[config.mk]
export PLATFORM = ihp-sg13g2
export DESIGN_NAME = parity_frame_rx_flat
export DESIGN_NICKNAME = d
export VERILOG_FILES = /design/src/rtl/parity_frame_rx_pkg.sv /design/src/rtl/parity_frame_rx_if.sv /design/src/rtl/parity_frame_rx_parity_fold.sv /design/src/rtl/parity_frame_rx.sv /design/src/flat_wrapper.sv
export SDC_FILE = /design/constraint.sdc
export NUM_CORES = 1
export LEC_CHECK = 0
export BUFFER_PORTS_ARGS = -buffer_cell sg13g2_buf_4
export CORE_UTILIZATION = 30
export DETAILED_ROUTE_END_ITERATION = 8
export SETUP_SLACK_MARGIN = 0.02
export SYNTH_ARGS = -nofsm -noshare
export SYNTH_HDL_FRONTEND = slang
export SYNTH_SLANG_ARGS = --single-unit
[constraint.sdc]
create_clock -name clk -period 1.4 [get_ports clk]
set_input_delay 0.07 -clock clk [delete_from_list [all_inputs] [get_ports clk]]
set_output_delay 0.07 -clock clk [all_outputs]
set_load 0.05 [all_outputs]
[src/rtl/parity_frame_rx_pkg.sv]
// Shared definitions for the parity frame link: receiver FSM encoding,
// parity sense constants and a small index-width helper.
package parity_frame_rx_pkg;

    // Receiver FSM states; encoding is shared with the generator side.
    typedef enum logic [1:0] {
        ST_IDLE   = 2'd0,
        ST_DATA   = 2'd1,
        ST_PARITY = 2'd2,
        ST_STOP   = 2'd3
    } state_e;

    // Parity sense: required XOR of data plus parity bit.
    localparam logic PAR_ODD  = 1'b1;
    localparam logic PAR_EVEN = 1'b0;

    // Bits needed to index n items, never less than one.
    function automatic int unsigned idx_w(input int unsigned n);
        return (n > 1) ? $clog2(n) : 1;
    endfunction

endpackage

[src/rtl/parity_frame_rx_if.sv]
// Bundle of the receiver's serial input and captured-word outputs.
//   master : drives bit_en/rx, observes data_out/valid/par_err/frame_err/err_cnt
//   slave  : the receiver itself
interface parity_frame_rx_if #(
    parameter int unsigned DATA_W = 3,
    parameter int unsigned CNT_W  = 8
);
    logic              bit_en;
    logic              rx;
    logic [DATA_W-1:0] data_out;
    logic              valid;
    logic              par_err;
    logic              frame_err;
    logic [CNT_W-1:0]  err_cnt;

    modport master (
        output bit_en, rx,
        input  data_out, valid, par_err, frame_err, err_cnt
    );

    modport slave (
        input  bit_en, rx,
        output data_out, valid, par_err, frame_err, err_cnt
    );
endinterface

[src/rtl/parity_frame_rx_parity_fold.sv]
// Combinational XOR reduction: par_c = 1 when bits_i holds an odd number
// of ones. Shared with the transmitter for parity generation.
//   bits_i : W-bit vector (data plus parity bit on the receive side)
//   par_c  : ones-count parity of bits_i
module parity_fold #(
    parameter int unsigned W = 4
) (
    input  logic [W-1:0] bits_i,
    output logic         par_c
);
    assign par_c = ^bits_i;
endmodule

[src/rtl/parity_frame_rx.sv]
// Serial frame receiver: start / DATA_W data bits (LSB first) / parity /
// stop. Recomputes parity, flags parity and framing errors, and counts
// parity-error frames in a saturating counter.
//   clk, rst : clock, synchronous active-high reset
//   bus      : bit_en/rx in; data_out, valid, par_err, frame_err, err_cnt out
module parity_frame_rx
    import parity_frame_rx_pkg::*;
#(
    parameter int unsigned DATA_W  = 3,
    parameter bit          ODD_PAR = PAR_ODD,
    parameter int unsigned CNT_W   = 8
) (
    input logic            clk,
    input logic            rst,
    parity_frame_rx_if.slave bus
);
    localparam int unsigned      IDX_W    = idx_w(DATA_W);
    localparam logic [IDX_W-1:0] LAST_IDX = IDX_W'(DATA_W - 1);
    localparam logic [CNT_W-1:0] CNT_MAX  = '1;

    state_e              state_q,     state_d;
    logic [IDX_W-1:0]    idx_q,       idx_d;
    logic [DATA_W-1:0]   shift_q,     shift_d;
    logic                par_bit_q,   par_bit_d;
    logic [DATA_W-1:0]   data_out_q,  data_out_d;
    logic                valid_q,     valid_d;
    logic                par_err_q,   par_err_d;
    logic                frame_err_q, frame_err_d;
    logic [CNT_W-1:0]    err_cnt_q,   err_cnt_d;
    logic                par_c;
    logic                par_mis_c;

    // Parity over the complete frame payload; only consulted in STOP.
    parity_fold #(.W(DATA_W + 1)) u_fold (
        .bits_i ({par_bit_q, shift_q}),
        .par_c  (par_c)
    );

    assign par_mis_c = (par_c != ODD_PAR);

    // State and output registers.
    always_ff @(posedge clk) begin
        if (rst) begin
            state_q     <= ST_IDLE;
            idx_q       <= '0;
            shift_q     <= '0;
            par_bit_q   <= 1'b0;
            data_out_q  <= '0;
            valid_q     <= 1'b0;
            par_err_q   <= 1'b0;
            frame_err_q <= 1'b0;
            err_cnt_q   <= '0;
        end else begin
            state_q     <= state_d;
            idx_q       <= idx_d;
            shift_q     <= shift_d;
            par_bit_q   <= par_bit_d;
            data_out_q  <= data_out_d;
            valid_q     <= valid_d;
            par_err_q   <= par_err_d;
            frame_err_q <= frame_err_d;
            err_cnt_q   <= err_cnt_d;
        end
    end

    // Next state; everything holds unless a bit strobe arrives, except
    // valid which is a single-cycle pulse.
    always_comb begin
        state_d     = state_q;
        idx_d       = idx_q;
        shift_d     = shift_q;
        par_bit_d   = par_bit_q;
        data_out_d  = data_out_q;
        valid_d     = 1'b0;
        par_err_d   = par_err_q;
        frame_err_d = frame_err_q;
        err_cnt_d   = err_cnt_q;

        if (bus.bit_en) begin
            case (state_q)
                ST_IDLE: begin
                    if (!bus.rx) begin
                        state_d = ST_DATA;
                        idx_d   = '0;
                        shift_d = '0;
                    end
                end
                ST_DATA: begin
                    shift_d[idx_q] = bus.rx;
                    if (idx_q == LAST_IDX) begin
                        state_d = ST_PARITY;
                    end else begin
                        idx_d = idx_q + IDX_W'(1);
                    end
                end
                ST_PARITY: begin
                    par_bit_d = bus.rx;
                    state_d   = ST_STOP;
                end
                ST_STOP: begin
                    state_d     = ST_IDLE;
                    data_out_d  = shift_q;
                    par_err_d   = par_mis_c;
                    frame_err_d = ~bus.rx;
                    valid_d     = 1'b1;
                    if (par_mis_c && (err_cnt_q != CNT_MAX)) begin
                        err_cnt_d = err_cnt_q + CNT_W'(1);
                    end
                end
                default: state_d = ST_IDLE;
            endcase
        end
    end

    assign bus.data_out  = data_out_q;
    assign bus.valid     = valid_q;
    assign bus.par_err   = par_err_q;
    assign bus.frame_err = frame_err_q;
    assign bus.err_cnt   = err_cnt_q;

endmodule

[src/flat_wrapper.sv]
// flat-port wrapper written by rule: the top's interface ports become plain ports
module parity_frame_rx_flat import parity_frame_rx_pkg::*;
#(
    parameter int unsigned DATA_W  = 3,
    parameter bit          ODD_PAR = PAR_ODD,
    parameter int unsigned CNT_W   = 8
)
  (clk, rst, bus_bit_en, bus_rx, bus_data_out, bus_valid, bus_par_err, bus_frame_err, bus_err_cnt);
  parity_frame_rx_if #(.DATA_W(DATA_W), .CNT_W(CNT_W)) bus_i ();
  input logic clk;
  input logic rst;
  input wire logic [$bits(bus_i.bit_en)-1:0] bus_bit_en;
  input wire logic [$bits(bus_i.rx)-1:0] bus_rx;
  output wire logic [$bits(bus_i.data_out)-1:0] bus_data_out;
  output wire logic [$bits(bus_i.valid)-1:0] bus_valid;
  output wire logic [$bits(bus_i.par_err)-1:0] bus_par_err;
  output wire logic [$bits(bus_i.frame_err)-1:0] bus_frame_err;
  output wire logic [$bits(bus_i.err_cnt)-1:0] bus_err_cnt;
  assign bus_i.bit_en = bus_bit_en;
  assign bus_i.rx = bus_rx;
  assign bus_data_out = bus_i.data_out;
  assign bus_valid = bus_i.valid;
  assign bus_par_err = bus_i.par_err;
  assign bus_frame_err = bus_i.frame_err;
  assign bus_err_cnt = bus_i.err_cnt;
  parity_frame_rx #(.DATA_W(DATA_W), .ODD_PAR(ODD_PAR), .CNT_W(CNT_W)) u_core (.clk(clk), .rst(rst), .bus(bus_i));
endmodule
# After elaboration in Yosys (flattened, before gate mapping)
# Cells that the tools add are included.
# totals
ff_bits,22
latch_bits,0
mem_bits_rw,0
romBits,0
inputBits,4
out_inout_bits,14
elab_cells,48
n_memories,0
# op_classes
n_addsub,2
multipliers,0
div_mod_pow,0
magnitude_cmp,2
eq_ne,8
shift,0
mux,12
n_bitwise,3
n_reduce_logical,12
# op_table
op,count
$reduce_and A3 Y1,3
$add A8 B1 Y8 const B,1
$mux W2,4
$ne A8 B8 Y1 const B,1
$pmux W2 S4,1
$eq A2 B2 Y1 const B,3
$pmux W3 S2,1
$ne A2 B2 Y1 const B,2
$pmux W2 S2,1
$reduce_and A2 Y1,2
$reduce_and A4 Y1,1
$reduce_xor A4 Y1,1
$bwmux W3,1
$lt A2 B3 Y1 const B,1
$mux W3,1
$not A1 Y1,3
$add A2 B1 Y2 const B,1
$demux W1 S2,1
$eq A2 B1 Y1 const B,1
$ge A2 B1 Y1 const B,1
$logic_and A1 B1 Y1,2
$logic_not A2 Y1,1
$mux W1,2
$ne A2 B1 Y1 const B,1
other kinds (2),2

# Depth between registers and ports, before layout
# Gate-level depths: netlist of run 1.
# logic_depth
word_depth,6
depth_mapped,6
depth_no_buf,4

# Modules after synthesis
# From an unflattened synthesis of run 1, not the netlist that was laid out.
# hier_totals
hier_cells,124
hier_area_um2,2082.8
# modules_own_cells
module,instances,cells_per_inst,area_each_um2,seq_area_each_um2
parity_frame_rx,1,121,2039.3,1077.8
parity_fold,1,3,43.5,0.0

# Least setup slack after synthesis of run 1
# OpenSTA, ideal clock, no wires.
# synth_path
path_type,register to register
start,"register u_core.err_cnt_q[0], in the netlist u_core.bus.err_cnt[0]"
end,"register u_core.err_cnt_q[4], in the netlist u_core.bus.err_cnt[4]"
setup_time_ps,122
arrival_ps,1027
t_required_ps,1278
slack_ps,251
path_stages_with_launch,4
path_buffers,0
synth_period_minus_slack_ps,1149
path_cell_list,dfrbpq_1 nand4_1 nor4_1 mux2_1
# synth_via
elab_chain_cells,3
word_cells_on_any_way,4
classes_between,add/sub (1); eq/ne (1); reduce/logical (2)
# synth_lines
element,line,rtl
from (decl),parity_frame_rx.sv:29,"logic [CNT_W-1:0] err_cnt_q, err_cnt_d;"
from (signal assigned),parity_frame_rx.sv:62,err_cnt_q <= err_cnt_d;
"parallel branches: the longest is 3 deep, another holds $add A8 B1 Y8",-,
# Parallel ways; which one is timed is not known.
# A chain may end at the register's enable or synchronous reset.

# Worst setup path after layout of run 1
# layout_path
start,"register u_core.err_cnt_q[1], in the netlist u_core.bus.err_cnt[1]"
end,"register u_core.err_cnt_q[4], in the netlist u_core.bus.err_cnt[4]"
# Same word-level chain as after synthesis.

==> results of run 1 <==
-- worst max-delay path: stages (launching register included) --
cell	delay, ns
dfrbpq_1	0.24
nand4_1	0.29
nor3_2	0.23
nor4_1	0.10
mux2_1	0.14
-- area by class of cell --
type,instances,area [sq um]
Sequential cell,22,1080
Multi-Input combinational cell,99,949
Tie cell,22,160
Clock inverter,2,10.9
Clock buffer,5,72.6
Fill cell,423,4020
Inverter,6,32.7
Timing Repair Buffer,25,305
-- worst max-delay path by stage --
| stage | from | end | slack [ns] |
|---|---|---|---|
| finish | u_core.bus.err_cnt[1] | u_core.bus.err_cnt[4] | 0.29 |
| global route | u_core.bus.err_cnt[1] | u_core.bus.err_cnt[1] | 0.17 |
| CTS | u_core.bus.err_cnt[1] | u_core.bus.err_cnt[4] | 0.28 |
| detailed placement | u_core.state_q[1] | u_core.bus.err_cnt[6] | 0.30 |
| global placement | u_core.state_q[1] | u_core.bus.err_cnt[5] | 0.29 |
| floorplan | u_core.bus.err_cnt[0] | u_core.bus.err_cnt[4] | 0.25 |
-- synth_stat cells --
master	n
a21oi_1	13
xnor2_1	1
mux2_1	5
and4_1	1
nor2b_1	4
nand4_1	3
nor4_1	3
buf_2	3
nand3b_1	2
nor2_1	16
buf_1	3
a22oi_1	3
nand3_1	4
inv_1	6
a221oi_1	1
and2_1	2
tiehi	1
nor3_2	1
dfrbpq_1	22
nor3_1	7
nand2b_1	3
and3_1	1
or2_1	2
o21ai_1	6
xor2_1	3
nand2_1	18
-- flip-flops by register name, summed over array words and instances (netlist names) --
register and flops:
u_core.bus.valid 1, u_core.bus.err_cnt 8, u_core.par_bit_q 1, u_core.bus.data_out 3, u_core.bus.frame_err 1, u_core.idx_q 2
u_core.state_q 2, u_core.bus.par_err 1, u_core.shift_q 3
-- power by group --
group | switching, mW | total [mW] | internal (mW)
registers | 0.00253 | 0.855 | 0.853
clock network | 0.141 | 0.277 | 0.136
logic | 0.0289 | 0.0430 | 0.0141
total | 0.173 | 1.18 | 1.00
-- routing by layer --
layer | routed length [microns] | share of wire (%) | track usage, % | up-vias
Metal5 | 0 | 0 | 0 | -
Metal4 | 14 | 0.43 | 0 | 0
Metal2 | 1680 | 52 | 8.16 | 417
Metal1 | - | - | - | 548
Metal3 | 1570 | 48 | 6.48 | 6
-- logic make-up (layout without fill, tap and decap cells) --
logic type                count (synthesis)  in the layout  share of synthesized area (%)
AOI/OAI and AO/OA                        23             23                           10.4
and+or+nand+nor                          67             67                           27.4
DFF                                      22             22                           50.9
muxes                                     5              5                           4.29
buffers and inverters                    12             38                           3.86
other                                     1             22                          0.343
xor gates and xnor gates                  4              4                           2.74
-- stage by stage --
stage	hold WS, ns	util (%)
after floorplan	0.197	-
after global placement	0.292	38.1
after detailed placement	0.291	38.1
after CTS	0.0842	39.3
after global routing	0.0840	39.3
final	0.0954	39.3
-- cells in the final DEF, fill, tap and decap left out --
cell / synthesis / routed
mux2_1: 5 / 5
buf_4: 0 / 22
nand2_1: 18 / 18
nor2b_1: 4 / 4
nand2b_1: 3 / 3
or2_1: 2 / 2
a21oi_1: 13 / 13
nand3_1: 4 / 4
xnor2_1: 1 / 1
nor3_2: 1 / 1
and3_1: 1 / 1
nor4_1: 3 / 3
inv_1: 6 / 8
xor2_1: 3 / 3
nand3b_1: 2 / 2
nand4_1: 3 / 3
buf_1: 3 / 8
o21ai_1: 6 / 6
tiehi: 1 / 22
and2_1: 2 / 2
a22oi_1: 3 / 3
nor3_1: 7 / 7
a221oi_1: 1 / 1
dfrbpq_1: 22 / 22
nor2_1: 16 / 16
and4_1: 1 / 1
==> out/results.txt, run 1 <==
status: finished, final reports clean
flops & latches, synth: 22
Reg clk slew, reported paths: 0.04 ns
endpoints failing setup: 0
Nets: 185
Rel. slew slack: 88.9%
worst reg2reg path startpoint: u_core.bus.err_cnt[1]
Num CTS Buffers: 5
Setup Skew: 0.00237 ns
Longest Clk Path Bufs: 2
Area after DPL: 2520 sq um
Final Max Tran Viols: 0
antenna violations before repair: 0
max-fanout violation count: 0
Max VDD drop: 0.00529 V
Place WS: 0.295 ns
synth warn: 1
worst slew pin tran: 0.279 ns
CP required: 1.48 ns
Critical Path Start Type: flip-flop
sequential area share after synthesis: 50.9%
DR vias/cell: 5.36
vias in the first global route: 987
Sink Count: 22
CTS tree: done
DIE AREA: 14200 sq um
fmax: 900 MHz
power per cell area: 451 nW/um^2
fin crit period: 1.11 ns
gr ovfl total: 0
antenna fix cells: 0
Core Region: 6630 sq um
DIE WIDTH: 119 microns
Top Ports: 18
Pleak: 261 nW
largest area contributor in the netlist: dfrbpq_1
Routed WL: 3.26 mm
Yosys cell types: 26
routed vias: 971
max-cap violation count: 0
largest net degree at the start of global routing: 9
Root Driver: buf_4
Crit. End Element: flip-flop
Tot Pwr: 1.18 mW
CTS Hold Bufs: 0
die height: 119 microns
Critical Path Fanout Max: 6
share of cells above drive strength 1: 12.7%
final std cells w/o fill: 181
Post-Syn Area: 2120 sq um
crit path DAT: 1.19 ns
placed cell count: 174
Yosys top cell area share: 50.9%
hold path cells: 3
class of the worst hold path: primary input to flip-flop
first-pass GRT wire length: 5.64 mm
fin crit share: 79.4%
Finished Cell Area: 2610 sq um
Mapped Cells: 134
post-CTS sizing: 0
Crit Path Category: flip-flop to flip-flop
TNS Setup: 0 ns
Row Count: 21
n_taps: 0
Area contributors post-synth: dfrbpq_1, nand2_1, a21oi_1
routability cong.: 0.452
RSZ-0062 raised after global routing: false
Clock Latency Late Sink: 0.19 ns
DRT iter0 DRCs: 42
GRT Resource Usage Total: 3.62%
setup ws final: 0.289 ns
r2r endpoint: u_core.bus.err_cnt[4]
synth-to-layout area growth: 23.2%
Mapped Avg Cell Area: 15.8 sq um
first drt pass iteration count: 4
DP Wirelength: 2.57 mm
Final Hold Viols: 0
Hold Path End: u_core.state_q[0]
H-tree depth: 2
Starting Density: 31.9%
Routed Antenna Nets: 0
Port Buffers: 17
DR DRC count: 0
routed len/inst: 18.0 microns
Post-CTS Setup Bufs: 0
worst r2r path cells: 4
Reg2Reg Setup Slack: 0.29 ns
Hold Startpoint: bus_bit_en
No activity file was read; power rests on OpenSTA's default activity.
==> run 2, diff against run 1 <==
- ABC_AREA: default -> 1
- clock period: 1.4 -> 1.1 ns (I/O delays scaled with it)
==> run 2 against run 1 <==
Compared with the run above: combinational power grew 140%; first-iteration DRC count rose by 81%; cell area grew 4.9%; non-clock buffer count is 7 higher; area after synthesis decreased by 0.17%; global-route usage about the same; die area shrank 0.12%; synthesized cell count grew 5.2%.
==> out/results.txt, run 2 <==
status: finished, final reports clean (unchanged)
hold path cells: 2 (was 3)
Root Driver: buf_4 (unchanged)
Post-Syn Area: 2110 sq um (was 2120 sq um)
max reg flops: 8 (unchanged)
Routed Antenna Nets: 0 (unchanged)
Most used DFF post-synth: dfrbpq_1 (unchanged)
largest net degree at the start of global routing: 9 (unchanged)
Metal2 wire length: 1.86 mm (was 1.68 mm)
setup ws final: 0.0741 ns (was 0.289 ns)
r2r endpoint: u_core.bus.err_cnt[1] (was u_core.bus.err_cnt[4])
post-synthesis simple-gate area fraction: 24.1% (was 27.4%)
Clock Latency Late Sink: 0.19 ns (about the same)
Top Ports: 18 (unchanged)
Yosys top cell area share: 51.0% (was 50.9%)
DIE AREA: 14100 sq um (was 14200 sq um)
worst reg2reg path startpoint: u_core.bus.err_cnt[1] (unchanged)
Tot Pwr: 1.57 mW (was 1.18 mW)
xor/xnor cell area share of the yosys netlist: 4.81% (was 2.74%)
power per cell area: 576 nW/um^2 (was 451 nW/um^2)
fin crit period: 1.03 ns
final core utilization: 41.3% (was 39.3%)
endpoints failing setup: 0 (unchanged)
placed cell count: 186 (was 174)
worst slew pin tran: 0.184 ns (was 0.279 ns)
vias in the first global route: 992 (was 987)
TNS Setup: 0 ns (unchanged)
Yosys cell types: 24 (was 26)
worst r2r path cells: 8 (was 4)
Num CTS Buffers: 5 (unchanged)
fmax: 975 MHz
die height: 119 microns (about the same)
Routed WL: 3.51 mm (was 3.26 mm)
flops & latches, synth: 22 (unchanged)
Critical Path Fanout Max: 4 (was 6)
mux contribution to synthesized area: 0% (was 4.29%)
antenna fix cells: 0 (unchanged)
commonest non-fill, non-tap cells in the layout: nand2_1, buf_4, tiehi, inv_1, dfrbpq_1 (was buf_4, dfrbpq_1, tiehi, nand2_1, nor2_1)
Final Hold Viols: 0 (unchanged)
CTS tree: done (unchanged)
Reg clk slew, reported paths: 0.05 ns (was 0.04 ns)
GRT Resource Usage Total: 3.59% (was 3.62%)
Port Buffers: 17 (unchanged)
post-synthesis compound-gate area fraction: 14.6% (was 10.4%)
commonest cells in the netlist: nand2_1, dfrbpq_1, inv_1, nor2_1, a21oi_1 (was dfrbpq_1, nand2_1, nor2_1, a21oi_1, nor3_1)
CP required: 1.17 ns (was 1.48 ns)
Critical Path Start Type: primary input (was flip-flop)
class of the worst hold path: primary input to flip-flop (unchanged)
DR DRC count: 0 (unchanged)
fin crit share: 93.3%
first drt pass iteration count: 4 (unchanged)
crit path DAT: 1.10 ns (was 1.19 ns)
share of cells above drive strength 1: 21.0% (was 12.7%)
largest area contributor in the netlist: dfrbpq_1 (unchanged)
DR vias/cell: 5.10 (was 5.36)
gr ovfl total: 0 (unchanged)
DP Wirelength: 2.74 mm (was 2.57 mm)
Setup Skew: 0.00834 ns (was 0.00237 ns)
sequential area share after synthesis: 51.0% (was 50.9%)
routed len/inst: 17.5 microns (was 18.0 microns)
first-pass GRT wire length: 5.57 mm (was 5.64 mm)
Mapped Avg Cell Area: 15.0 sq um (was 15.8 sq um)
Longest Clk Path Bufs: 2 (unchanged)
Area contributors post-synth: dfrbpq_1, nand2_1, a21oi_1 (unchanged)
max-cap violation count: 0 (unchanged)
Mapped Cells: 141 (was 134)
Rel. slew slack: 92.7% (was 88.9%)
Hold Startpoint: rst (was bus_bit_en)
n_taps: 0 (unchanged)
Nets: 203 (was 185)
DIE WIDTH: 119 microns (about the same)
Pleak: 251 nW (was 261 nW)
RSZ-0062 raised after global routing: true (was false)
WL Metal3: 1.58 mm (was 1.57 mm)
Row Count: 21 (unchanged)
routed vias: 1020 (was 971)
Starting Density: 31.9% (about the same)
most frequent cell after synthesis: nand2_1 (was dfrbpq_1)
Crit. End Element: flip-flop (unchanged)
H-tree depth: 2 (unchanged)
Core Region: 6630 sq um (unchanged)
Final Max Tran Viols: 0 (unchanged)
routability cong.: 0.465 (was 0.452)
Max VDD drop: 0.00491 V (was 0.00529 V)
antenna violations before repair: 0 (unchanged)
Sink Count: 22 (unchanged)
DRT iter0 DRCs: 76 (was 42)
Reg2Reg Setup Slack: 0.08 ns (was 0.29 ns)
Crit Path Category: primary input to flip-flop (was flip-flop to flip-flop)
synth warn: 1 (unchanged)
Hold Path End: u_core.shift_q[0] (was u_core.state_q[0])
Critical path origin: bus_rx (was u_core.bus.err_cnt[1])
commonest non-fill, non-tap cell in the layout: nand2_1
synth-to-layout area growth: 29.6% (was 23.2%)
Place WS: 0.0523 ns (was 0.295 ns)
final std cells w/o fill: 200 (was 181)
max-fanout violation count: 0 (unchanged)
main combinational cell family by area after synthesis: simple AND/OR/NAND/NOR gates (unchanged)
routed wl Metal4: 70 microns (was 14 microns)
-- run 2: how the worst max path moves through the flow --
stage / end / slack [ns]
detailed placement: u_core.bus.err_cnt[2] / 0.05
floorplan: u_core.bus.err_cnt[4] / 0.002
finish: u_core.idx_q[0] / 0.07
global placement: u_core.bus.err_cnt[0] / 0.08
CTS: u_core.bus.err_cnt[2] / 0.03
global route: u_core.bus.err_cnt[1] / -0.001
-- run 2: kinds of logic (layout without fill, tap and decap cells) --
kind of cell           Yosys count  count (layout)
buffers and inverters           19              57
AND/OR/NAND/NOR                 61              61
XOR/XNOR                         7               7
flip-flops                      22              22
AO/OA/AOI/OAI                   31              31
other                            1              22
-- run 2: where the power goes --
group	switching, mW	total [mW]	internal, mW
combinational	0.0651	0.102	0.0365
sequential	0.00837	1.11	1.10
clock	0.178	0.362	0.183
-- run 2: metal layers --
| metal | vias up | track usage [%] | share of wire (%) |
|---|---|---|---|
| Metal5 | - | 0 | 0 |
| Metal4 | 0 | 0 | 2.0 |
| Metal3 | 11 | 5.99 | 45 |
| Metal2 | 437 | 8.66 | 53 |
| Metal1 | 572 | - | - |
-- run 2: through the flow --
| stage | instance area [sq um] | hold slack (ns) |
|---|---|---|
| floorplan | 2270 | 0.105 |
| global placement | 2570 | 0.207 |
| detailed placement | 2570 | 0.209 |
| CTS | 2660 | 0.00689 |
| global route | 2740 | 0.00645 |
| finish | 2740 | 0.0140 |
-- run 2: final cells by class --
cell class / instances / area [sq um]
inverter: 17 / 92.5
clock buffer: 6 / 79.8
sequential: 22 / 1090
clock inverter: 2 / 10.9
tie: 22 / 160
timing repair buffer: 32 / 368
fill: 438 / 3890
multi-input combinational: 99 / 936
-- run 2: repair_timing --
item / 4_1_cts / 5_1_grt
hold buffers: 0 / 1
hold endpoints to repair: 0 / 1
gates resized for setup: 0 / 8
setup buffers: 0 / 5
endpoints found under the setup margin: 0 / 10
-- run 2: worst max-delay path, stage by stage --
cell           delay [ns]
dlygate4sd3_1        0.36
buf_4                0.08
inv_1                0.08
nor2_1               0.05
nand2_1              0.04
nand2_1              0.07
nor2_2               0.10
nand2_1              0.11
o21ai_1              0.11
a21oi_1              0.05
==> run 3, diff against run 2 <==
- CORE_UTILIZATION: 30 -> 51
- PLACE_DENSITY: default -> 0.77
- clock period: 1.1 -> 0.9 ns (I/O delays scaled with it)
==> run 3 against run 2 <==
Compared with the run above: the run now ends with setup timing unresolved; cell count is 14% higher; via count is 16% higher; flip-flop and latch count stayed put; die area is 30% lower; first-iteration DRC count is 25% lower.
==> out/results.txt, run 3 (synthesis results as in run 2) <==
status: finished, violations left (was finished, final reports clean)
first drt pass iteration count: 4 (unchanged)
Pleak: 70.4 nW (was 251 nW)
max reg flops: 8 (unchanged)
power per cell area: 597 nW/um^2 (was 576 nW/um^2)
GR Util Metal3: 9.27% (was 5.99%)
Area after DPL: 2750 sq um (was 2570 sq um)
Metal4 Use GR: 0.305% (was 0%)
Port Buffers: 17 (unchanged)
Critical Path Start Type: flip-flop (was primary input)
Routed Antenna Nets: 0 (unchanged)
Top Usage Layer GRT: Metal2 (unchanged)
fin crit period: 0.990 ns
sequential power share: 72.5% (was 70.6%)
synth-to-layout area growth: 48.1% (was 29.6%)
Cell Chain, Critical Path: xor2_1, nand2_2, buf_1, nand3_1, buf_4, nor2_1, nand2_1, nand2_2, nor2_2 (was dlygate4sd3_1, buf_4, inv_1, nor2_1, nand2_1, nand2_1, nor2_2, nand2_1, o21ai_1, a21oi_1)
Top delay family on crit path: simple AND/OR/NAND/NOR gates (was buffers and inverters)
Crit Path Category: flip-flop to flip-flop (was primary input to flip-flop)
Final Hold Viols: 0 (unchanged)
CP max stage cell: dfrbpq_2 (was dlygate4sd3_1)
DR DRC count: 0 (unchanged)
fin crit share: 110%
Num CTS Buffers: 5 (unchanged)
worst path bufs/invs: 2 (was 3)
setup ws final: -0.0904 ns (was 0.0741 ns)
RSZ-0062 raised after global routing: true (unchanged)
DRT iter0 DRCs: 57 (was 76)
Routed WL: 4.29 mm (was 3.51 mm)
CTS tree: done (unchanged)
Finished Cell Area: 3130 sq um (was 2740 sq um)
die height: 99.4 microns (was 119 microns)
Final Max Tran Viols: 0 (unchanged)
Logic pwr share: 10.0% (was 6.5%)
H-tree depth: 2 (unchanged)
vias in the first global route: 1145 (was 992)
CP required: 0.99 ns (was 1.17 ns)
antenna fix cells: 0 (unchanged)
Max VDD drop: 0.0210 V (was 0.00491 V)
Sink Count: 22 (unchanged)
slowest stage delay, CP: 0.21 ns (was 0.36 ns)
switching share of power: 17.4% (was 16.0%)
clock group share of total power: 17.5% (was 23.0%)
Critical Path Fanout Max: 3 (was 4)
DIE WIDTH: 99.4 microns (was 119 microns)
crit path DAT: 1.08 ns (was 1.10 ns)
routed vias: 1188 (was 1020)
antenna violations before repair: 0 (unchanged)
share of cells above drive strength 1: 33.6% (was 21.0%)
Top Ports: 18 (unchanged)
commonest non-fill, non-tap cell in the layout: buf_1 (was nand2_1)
Setup Skew: 0.00493 ns (was 0.00834 ns)
Crit. End Element: flip-flop (unchanged)
max-cap violation count: 0 (unchanged)
largest net degree at the start of global routing: 9 (unchanged)
routed len/inst: 18.7 microns (was 17.5 microns)
failing checks: setup timing
switching pwr: 0.324 mW (was 0.252 mW)
GRT Resource Usage Total: 6.63% (was 3.59%)
Nets: 233 (was 203)
fmax: 1010 MHz
Int Power: 1.54 mW (was 1.32 mW)
Core Region: 3860 sq um (was 6630 sq um)
routability cong.: 0.459 (was 0.465)
Root Driver: buf_2 (was buf_4)
Reg clk slew, reported paths: 0.07 ns (was 0.05 ns)
Starting Density: 54.7% (was 31.9%)
worst slew pin tran: 0.224 ns (was 0.184 ns)
DP Wirelength: 2.94 mm (was 2.74 mm)
Worst path most repeated cell: nand2_2 (was nand2_1)
max-fanout violation count: 0 (unchanged)
endpoints failing setup: 10 (was 0)
Row Count: 16 (was 21)
commonest non-fill, non-tap cells in the layout: buf_1, tiehi, buf_4, inv_1, nand2_2 (was nand2_1, buf_4, tiehi, inv_1, dfrbpq_1)
Clock Latency Late Sink: 0.20 ns (was 0.19 ns)
first-pass GRT wire length: 6.96 mm (was 5.57 mm)
final std cells w/o fill: 229 (was 200)
DIE AREA: 9870 sq um (was 14100 sq um)
Rel. slew slack: 91.1% (was 92.7%)
Longest Clk Path Bufs: 2 (unchanged)
placed cell count: 209 (was 186)
class of the worst hold path: primary input to flip-flop (unchanged)
gr ovfl total: 0 (unchanged)
Metal2 Resource Use GR: 18.1% (was 8.66%)
n_taps: 0 (unchanged)
DR vias/cell: 5.19 (was 5.10)
[run 3: cell count changes in the layout (fill, tap and decap cells not counted), moves of 5 or more]
| cell | before | now |
|---|---|---|
| buf_1 | 13 | 30 |
| buf_2 | 2 | 8 |
| dlygate4sd3_1 | 1 | 6 |
| nand2_1 | 23 | 9 |
| nand2_2 | 3 | 17 |
| nor2_1 | 14 | 8 |
| nor2_2 | 2 | 8 |
[run 3: worst min-delay path, cell delays in order]
cell and delay [ns]:
buf_4 0.08, inv_1 0.06, nand2_1 0.04, nor2b_1 0.03
[run 3: final timing paths]
kind,start,to,slack [ns],depth (start not counted)
worst max-delay path,u_core.par_bit_q,u_core.bus.err_cnt[6],-0.09,9
worst min-delay path,rst,u_core.bus.err_cnt[5],0.09,4
worst max register to register,u_core.par_bit_q,u_core.bus.err_cnt[6],-0.09,9
worst min register to register,u_core.bus.par_err,u_core.bus.par_err,0.31,2
[run 3: power groups by stage]
| stage | registers, mW | clock network, mW | logic (mW) |
|---|---|---|---|
| 2_1_floorplan | 1.38 | 0 | 0.0745 |
| 3_3_place_gp | 1.37 | 0 | 0.130 |
| 3_5_place_dp | 1.37 | 0 | 0.133 |
| 4_1_cts | 1.35 | 0.332 | 0.167 |
| 5_1_grt | 1.35 | 0.372 | 0.207 |
| 6_report | 1.35 | 0.327 | 0.186 |
[run 3: metal layers]
metal	wire, microns	share of wire, %	up-vias
Metal2	2410	56	522
Metal1	-	-	631
Metal4	207	4.8	0
Metal5	0	0	-
Metal3	1670	39	35
[run 3: layout make-up]
class / instances / area, sq um
Clock buffer: 5 / 45.4
Clock inverter: 2 / 10.9
Fill cell: 147 / 733
Inverter: 17 / 96.2
Multi-Input combinational cell: 99 / 1030
Sequential cell: 22 / 1090
Tie cell: 22 / 160
Timing Repair Buffer: 62 / 695
[run 3: metrics by stage]
step                setup WS, ns  setup TNS, ns  utilization [%]  total power [mW]  hold slack, ns
floorplan                 -0.198          -1.02                -              1.46          0.0948
global placement         -0.0562         -0.234             71.3              1.50           0.196
detailed placement       -0.0722         -0.601             71.3              1.51           0.200
CTS                      -0.0679         -0.490             78.1              1.85         0.00251
global route              -0.137          -1.61             81.0              1.93          0.0709
finish                   -0.0904         -0.558             81.0              1.87          0.0867
[run 3: what timing repair did]
action                                  CTS  global route
endpoints found under the hold margin     2             2
setup buffers                             5             4
hold buffers                              5             1
gates resized for setup                  24            16
endpoints found under the setup margin   18            21
pin swaps                                10            10
